## config.mk

```make
export PLATFORM = asap7
export DESIGN_NAME = serial_tx_scheduler
export DESIGN_NICKNAME = d
export VERILOG_FILES = /design/src/rtl/serial_tx_pkg.sv /design/src/rtl/rr_arbiter.sv /design/src/rtl/serial_tx_scheduler.sv
export SDC_FILE = /design/constraint.sdc
export NUM_CORES = 1
export LEC_CHECK = 0
export ABC_AREA = 1
export BUFFER_PORTS_ARGS = -buffer_cell BUFx2_ASAP7_75t_R
export CORE_ASPECT_RATIO = 1.25
export CORE_MARGIN = 2
export CORE_UTILIZATION = 54
export CORNER = TC
export CTS_CLUSTER_SIZE = 25
export DETAILED_ROUTE_END_ITERATION = 16
export MAX_ROUTING_LAYER = M5
export PLACE_DENSITY = 0.91
export SETUP_SLACK_MARGIN = 40.0
export SLEW_MARGIN = 10
export SYNTH_ARGS = -nofsm -noshare
export SYNTH_HDL_FRONTEND = slang
export SYNTH_SLANG_ARGS = --single-unit
```

## constraint.sdc

```tcl
# times in ps, capacitances in fF
create_clock -name clk -period 275 [get_ports clk]
set_clock_uncertainty 15 [all_clocks]
set_input_delay 13.75 -clock clk [delete_from_list [all_inputs] [get_ports clk]]
set_output_delay 13.75 -clock clk [all_outputs]
set_load 3 [all_outputs]
```

## src/rtl/serial_tx_pkg.sv

```systemverilog
// Shared constants, FSM state type and width helper for the serial transmit scheduler.
package serial_tx_pkg;

  localparam int unsigned FRAME_BITS = 8;

  typedef enum logic [1:0] {IDLE, LOAD, RUN} state_t;

  // Bits needed to index 'value' entries, never below one.
  function automatic int unsigned clog2(input int unsigned value);
    int unsigned w;
    w = 1;
    while ((32'd1 << w) < value) w++;
    return w;
  endfunction

endpackage

```

## src/rtl/rr_arbiter.sv

```systemverilog
// Combinational round-robin arbiter: searches from ptr+1 upward, wrapping modulo NUM_REQ.
module rr_arbiter
  import serial_tx_pkg::*;
#(
  parameter int unsigned NUM_REQ = 2,
  parameter int unsigned IDX_W   = clog2(NUM_REQ)
) (
  input  logic [NUM_REQ-1:0] req,
  input  logic [IDX_W-1:0]   ptr,
  input  logic               enable,
  output logic [NUM_REQ-1:0] grant,
  output logic [IDX_W-1:0]   idx
);

  logic             found;
  logic [IDX_W-1:0] cand;

  always_comb begin
    grant = '0;
    idx   = '0;
    found = 1'b0;
    cand  = '0;
    for (int unsigned k = 1; k <= NUM_REQ; k++) begin
      cand = IDX_W'((32'(ptr) + k) % NUM_REQ);
      if (enable && !found && req[cand]) begin
        grant[cand] = 1'b1;
        idx         = cand;
        found       = 1'b1;
      end
    end
  end

endmodule

```

## src/rtl/serial_tx_scheduler.sv

```systemverilog
// Round-robin scheduler sharing one 8-bit PISO shift register between requesters,
// with per-bit qualifiers aligned to the shift register's serial output.
module serial_tx_scheduler
  import serial_tx_pkg::*;
#(
  parameter  int unsigned NUM_REQ    = 2,
  parameter  int unsigned GAP_CYCLES = 0,
  localparam int unsigned SRC_W      = clog2(NUM_REQ)
) (
  input  logic                   clk,
  input  logic                   rst,
  input  logic [NUM_REQ-1:0]     req_valid,
  input  logic [8*NUM_REQ-1:0]   req_data,
  output logic [NUM_REQ-1:0]     req_ready,
  output logic                   sr_load,
  output logic [FRAME_BITS-1:0]  sr_data_in,
  output logic                   bit_valid,
  output logic                   bit_first,
  output logic                   bit_last,
  output logic [SRC_W-1:0]       bit_src,
  output logic                   busy
);

  localparam int unsigned     PERIOD   = FRAME_BITS + GAP_CYCLES;
  localparam int unsigned     CNT_W    = clog2(PERIOD);
  localparam int unsigned     WIN_W    = clog2(FRAME_BITS);
  localparam logic [CNT_W-1:0] CNT_LAST = CNT_W'(PERIOD - 1);
  localparam logic [WIN_W-1:0] WIN_LAST = WIN_W'(FRAME_BITS - 1);
  localparam logic [WIN_W-1:0] WIN_PRE  = WIN_W'(FRAME_BITS - 2);

  state_t             state;
  logic [CNT_W-1:0]   cnt;
  logic [SRC_W-1:0]   ptr;
  logic [SRC_W-1:0]   pend_src;
  logic [SRC_W-1:0]   win_idx;
  logic [SRC_W-1:0]   arm_src;
  logic [WIN_W-1:0]   win_cnt;
  logic [NUM_REQ-1:0] grant;
  logic               window_c;
  logic               hs_c;
  logic               arm;

  // Grants only while idle or in the last cycle of the load period; silent during reset.
  assign window_c = !rst && ((state == IDLE) || ((state == RUN) && (cnt == CNT_LAST)));

  rr_arbiter #(
    .NUM_REQ (NUM_REQ),
    .IDX_W   (SRC_W)
  ) u_arb (
    .req    (req_valid),
    .ptr    (ptr),
    .enable (window_c),
    .grant  (grant),
    .idx    (win_idx)
  );

  assign req_ready = grant;
  assign hs_c      = |(req_valid & grant);

  // Load-spacing FSM; a handshake always leads to a one-cycle LOAD.
  always_ff @(posedge clk or posedge rst) begin
    if (rst) begin
      state      <= IDLE;
      cnt        <= '0;
      ptr        <= SRC_W'(NUM_REQ - 1);
      pend_src   <= '0;
      sr_load    <= 1'b0;
      sr_data_in <= '0;
    end else begin
      sr_load <= 1'b0;
      if (hs_c) begin
        sr_data_in <= req_data[32'(win_idx)*8 +: 8];
        pend_src   <= win_idx;
        ptr        <= win_idx;
        sr_load    <= 1'b1;
        state      <= LOAD;
      end else begin
        case (state)
          LOAD: begin
            state <= RUN;
            cnt   <= CNT_W'(1);
          end
          RUN: begin
            if (cnt == CNT_LAST) state <= IDLE;
            else                 cnt   <= cnt + CNT_W'(1);
          end
          default: state <= IDLE;
        endcase
      end
    end
  end

  // Bit-window tracker: arm stage holds the next frame's source while the current one drains.
  always_ff @(posedge clk or posedge rst) begin
    if (rst) begin
      arm       <= 1'b0;
      arm_src   <= '0;
      win_cnt   <= '0;
      bit_valid <= 1'b0;
      bit_first <= 1'b0;
      bit_last  <= 1'b0;
      bit_src   <= '0;
      busy      <= 1'b0;
    end else begin
      arm       <= sr_load;
      arm_src   <= pend_src;
      bit_first <= arm;
      busy      <= hs_c || sr_load || arm || (bit_valid && (win_cnt != WIN_LAST));
      if (arm) begin
        bit_valid <= 1'b1;
        bit_last  <= 1'b0;
        win_cnt   <= '0;
        bit_src   <= arm_src;
      end else if (bit_valid) begin
        if (win_cnt == WIN_LAST) begin
          bit_valid <= 1'b0;
          bit_last  <= 1'b0;
        end else begin
          win_cnt  <= win_cnt + WIN_W'(1);
          bit_last <= (win_cnt == WIN_PRE);
        end
      end
    end
  end

endmodule

```

Word level (Yosys, flattened, before mapping)
Index checks and enable logic that the tools add are counted.
- bitwise gates (word level): 3
- shift-type cells: 1
- reductions and logical operators: 20
- mux-type cells: 28
- eq/ne operators: 9
- $lt $le $gt $ge: 4
- $add $sub $neg: 4
- operators by type and width (cell ; number):
    $mux 1 ; 16
    $shiftx 16x5->8 ; 1
    $mux 3 ; 4
    $eq 3x3->1 const B ; 3
    $logic_and 1x1->1 ; 8
    $mux 2 ; 4
    $add 3x1->3 const B ; 2
    $pmux 3 s2 ; 1
    $logic_or 1x1->1 ; 4
    $lt 1x2->1 const B ; 2
    $ne 2x2->1 const B ; 2
    $pmux 2 s2 ; 1
    $reduce_bool 2->1 ; 2
    $ne 3x2->1 const B ; 1
    $ne 3x3->1 const B ; 1
    $reduce_and 3->1 ; 1
    $add 1x1->1 const B ; 2
    $and 2x2->2 ; 1
    $demux 1 s1 ; 2
    $eq 2x1->1 const B ; 1
    $eq 2x2->1 const B ; 1
    $ge 1x1->1 const B ; 2
    $logic_not 1->1 ; 2
    $logic_not 2->1 ; 1
    other kinds (4) ; 4
- bits of input ports: 20
- word-level logic and storage cells: 83
- register bits after elaboration: 26
- output and inout port bits: 16

Logic depth before layout (Yosys ltp)
- depth after elaboration: 15
- depth in mapped cells: 7
- gate-level depth less buffers: 6

Cells and area by module
From an unflattened synthesis, not the netlist that was laid out.
- cell total of the unflattened synthesis: 147
- area, all modules: 20.048 um^2
- by module, submodules not included (module ; cells each ; area each (um^2) ; instances):
    serial_tx_scheduler ; 139 ; 19.158 ; 1
    rr_arbiter ; 8 ; 0.889 ; 1

Worst setup path before layout
Ideal clock, no wire load.
- path type: reg-to-reg
- start point: register cnt[0]
- end point: register sr_data_in[0]
- buffers on the path: 1
- stages on the path, launching flop included: 8
- library setup time: 23.9 ps
- setup slack: 20.1 ps
- data arrival time: 216.0 ps
- cells stage by stage: DFFASRHQNx1 NOR2x2 AOI21x1 NOR2x1 OAI21x1 BUFx6f NAND2x2 OAI21x1
- word-level cells in the longest chain between the ends: 12
- RTL lines (element ; RTL line ; RTL):
    start: declaration ; serial_tx_scheduler.sv:32 ; logic [CNT_W-1:0] cnt;
    start signal: assignment ; serial_tx_scheduler.sv:85 ; else cnt <= cnt + CNT_W'(1);
    $eq 3x3->1 (*) ; serial_tx_scheduler.sv:44 ; assign window_c = !rst && ((state == IDLE) || ((state == RUN) && (cnt == CNT_LAST)));
    $logic_and 1x1->1 (*) ; serial_tx_scheduler.sv:44 ;
    $logic_or 1x1->1 (*) ; serial_tx_scheduler.sv:44 ;
    $logic_and 1x1->1 (*) ; serial_tx_scheduler.sv:44 ;
    parallel branches: the longest is 8 deep, another holds $shiftx 16x5->8 ; -- ;
    end signal: assignment ; serial_tx_scheduler.sv:72 ; sr_data_in <= req_data[32'(win_idx)*8 +: 8];
    end: declaration ; serial_tx_scheduler.sv:16 ; output logic [FRAME_BITS-1:0] sr_data_in,
Mark *: on every way between the ends.
A chain may end at the register's enable or synchronous reset.

Worst setup path in the final report
- start point: register cnt[1]
- end point: output req_ready[1]
- word-level cells in the longest chain between the ends: 10
- RTL lines (element ; RTL line ; RTL):
    $eq 3x3->1 (*) ; serial_tx_scheduler.sv:44 ;
    $logic_and 1x1->1 (*) ; serial_tx_scheduler.sv:44 ;
    $logic_or 1x1->1 (*) ; serial_tx_scheduler.sv:44 ;
    $logic_and 1x1->1 (*) ; serial_tx_scheduler.sv:44 ;
    $logic_and 1x1->1 ; rr_arbiter.sv:25 ; if (enable && !found && req[cand]) begin
    $mux 1 ; rr_arbiter.sv:25 ;
    $logic_not 1->1 ; rr_arbiter.sv:25 ;
    $logic_and 1x1->1 (2 in a row) ; rr_arbiter.sv:25 ;
    $mux 2 (*) ; rr_arbiter.sv:25 ;
    end: declaration ; serial_tx_scheduler.sv:14 ; output logic [NUM_REQ-1:0] req_ready,
Mark *: on every way between the ends. The rest lies on a longest branch, timed or not.

==> out/results.ini <==
[yosys]
synth-adder-area-share_pct = 0
yosysWarnings = 1
synth_sequential_area_ratio_pct = 51.02
distinct_cells_synth = 24
postSynthAreaPerCell_um2 = 0.1509
compound_gate_fraction_of_synth_area_pct = 20.08
synth-seq-cells = 26
synth.cell_area_um2 = 19.32
synth_comb_area_leader = compound AO/OA/AOI/OAI gates
synth_simple_gate_area_share_pct = 18.49
synth_xor_area_share_pct = 0.8302
syn-instance-count = 128

[cts]
path_clk_slew_ps = 47
cts_buffers = 3
cts.sink_count = 26
root_buffer = BUFx2
cts_tree = built
cts-root-to-sink-buffers = 2
clk_latency_ps = 54
htreeDepth = 1

[power_and_ir_drop]
power-per-cell-area_nw_per_um2 = 20690
vdd_drop_max_mv = 8.842
total_leakage_power_nw = 21.32

[placed_design]
place.gp.congestion = 0.5821
place.port_buffers = 35
placement.setup.worst_slack_ps = 19.27
placed_instances = 239
detailed_place.area_um2 = 24.58
hpwlAfterDp_um = 301.9

[floorplanning]
core_region_area_um2 = 34.29
row_count = 24
design.portCount = 36
die-height_um = 10.69
dieWidth_um = 9.349
initial_core_util_pct = 56.34
floorplan_die_area_um2 = 99.90

[critical_path]
cp_data_arrival_time_ps = 247
worst_setup_path_start_kind = flop
critPathMaxFanout = 3
crit_required_ps = 246
worst_setup_path_end_kind = output pin
type_of_the_setup_path_with_the_least_slack = reg2out

[cells_and_area]
final_cell_mix = 87 x BUFx2, 26 x DFFASRHQNx1, 26 x TIEHIx1
synthesis_to_layout_area_growth_pct = 57.13
final_nets = 279
total_inserted_antenna_cells = 0
design_area_um2 = 30.36
share_of_final_layout_standard_cells_stronger_than_drive_strength_1_pct = 52.33
finalNonFillerCells = 306
layout_commonest_cell = BUFx2

[run_status]
violations = negative setup slack
outcome = finished with violations

[drt]
detailroute.via_count = 1794
dr.pass1.iters = 4
route.m3.wl_um = 334
remaining_drc_errors = 0
route.antenna.remaining_nets = 0
wl_m2_um = 179
post_drt_wl_per_cell_um = 2.016
dr.first_iter.drc_count = 32
wl_um = 617
route.m4.wl_um = 88
drt-vias-per-instance = 5.863

[sta]
hold_violations = 0
slew_headroom_pct = 75.55
grt_setup_unrepaired = yes
max_slew.worst_pin.slew_ps = 78.25
postLayoutSetupSlackWorst_ps = -0.3905
holdWs_ps = 4.758
finalSetupViolations = 1
min_period_ps = 275.4
slew_viol_final = 0
fin_crit_sh_pct = 100.1
max_freq_ghz = 3.631
timing.setup.tns_ps = -0.3905

[grt]
overflow = 0
grt_pass1_vias = 1652
global_route.usage.total_pct = 8.881
grt_max_degree = 27
grt_pass1_wl_um = 851

[worst_hold_path]
worstHoldPathType = in2async

[run]
cap_violations = 0

[cells in the mapped netlist, drive strengths merged]
master	instances	area, µm²
AND2	1	0.08748
DFFASRHQN	26	9.856
OA21	3	0.3062
AO32	1	0.1166
OAI21	11	1.283
NOR2	14	1.283
OR2	1	0.08748
NAND2	13	1.545
TIEHI	1	0.04374
INV	29	1.443
OAI22	1	0.1458
NOR3	2	0.3208
XNOR2	1	0.1604
AO21	7	0.6124
AND3	1	0.08748
AOI21	11	1.283
AO22	1	0.1312
NAND3	1	0.1604
BUF	3	0.3645
[power by group]
part	switching (mW)	internal, mW	leakage [nW]
combinational	0.203	0.149	16.4
sequential	0.0369	0.181	4.50
clock	0.0344	0.0235	0.443
[layout make-up]
| type | instances | area [µm²] |
|---|---|---|
| timing repair buffer | 103 | 8.077 |
| multi-input combinational | 70 | 8.019 |
| clock buffer | 4 | 0.3937 |
| sequential | 26 | 9.856 |
| inverter | 29 | 1.473 |
| tie | 26 | 1.137 |
| fill | 101 | 3.937 |
| tap | 48 | 1.400 |
[path summary, 6_finish.rpt]
kind	start	endpoint	slack, ps	depth (start not counted)
setup / recovery	cnt[1]	req_ready[1]	-0.4	5
hold / removal	rst	bit_src	5	5
setup reg to reg	cnt[1]	sr_data_in[0]	1	8
hold reg to reg	pend_src	arm_src	38	1
max in group asynchronous	rst	ptr	189	5
min in group clk	req_data[6]	sr_data_in[6]	10	6
[cell families after synthesis]
kind of cell / count (synthesis)
XOR/XNOR: 1
AO/OA/AOI/OAI: 35
flip-flops: 26
other: 1
buffers and inverters: 32
AND/OR/NAND/NOR: 33
[metrics by stage]
stage          power [mW]  util, %
2_1_floorplan      0.4392        -
3_3_place_gp       0.4978    71.68
3_5_place_dp       0.5053    71.68
4_1_cts            0.5962    86.99
5_1_grt            0.6413    88.52
6_report           0.6281    88.52
[state kept, by name (all words and copies together) (netlist names)]
name and cells:
arm 1, arm_src 1, bit_first 1, bit_last 1, bit_src 1, bit_valid 1, busy 1, cnt 3
pend_src 1, ptr 1, sr_data_in 8, sr_load 1, state 2, win_cnt 3
[worst max-delay path: stages (launching register included)]
cell and delay [ps]:
DFFASRHQNx1 81, NOR2x2 18, AOI21x1 25, NOR3x1 26, BUFx6f 24, BUFx6f 17
[timing repair]
item | CTS | global route
resized for setup | 11 | 3
pin swaps | 7 | 4
hold buffers | 51 | 0
endpoints found under the hold margin | 37 | 0
setup buffers | 7 | 3
cloned | 1 | 1
setup endpoints to repair | 14 | 15
[metal layers]
metal  vias to the layer above  part of all wire [%]  global-route usage, %
M3                         181                    54                  14.74
M7                           -                     0                      -
M2                         967                    29                  12.99
M5                           0                   2.3                  2.360
M1                         628                     -                      -
M4                          18                    14                  2.949
M6                           0                     0                      -
(Power assumes the default switching activity.)
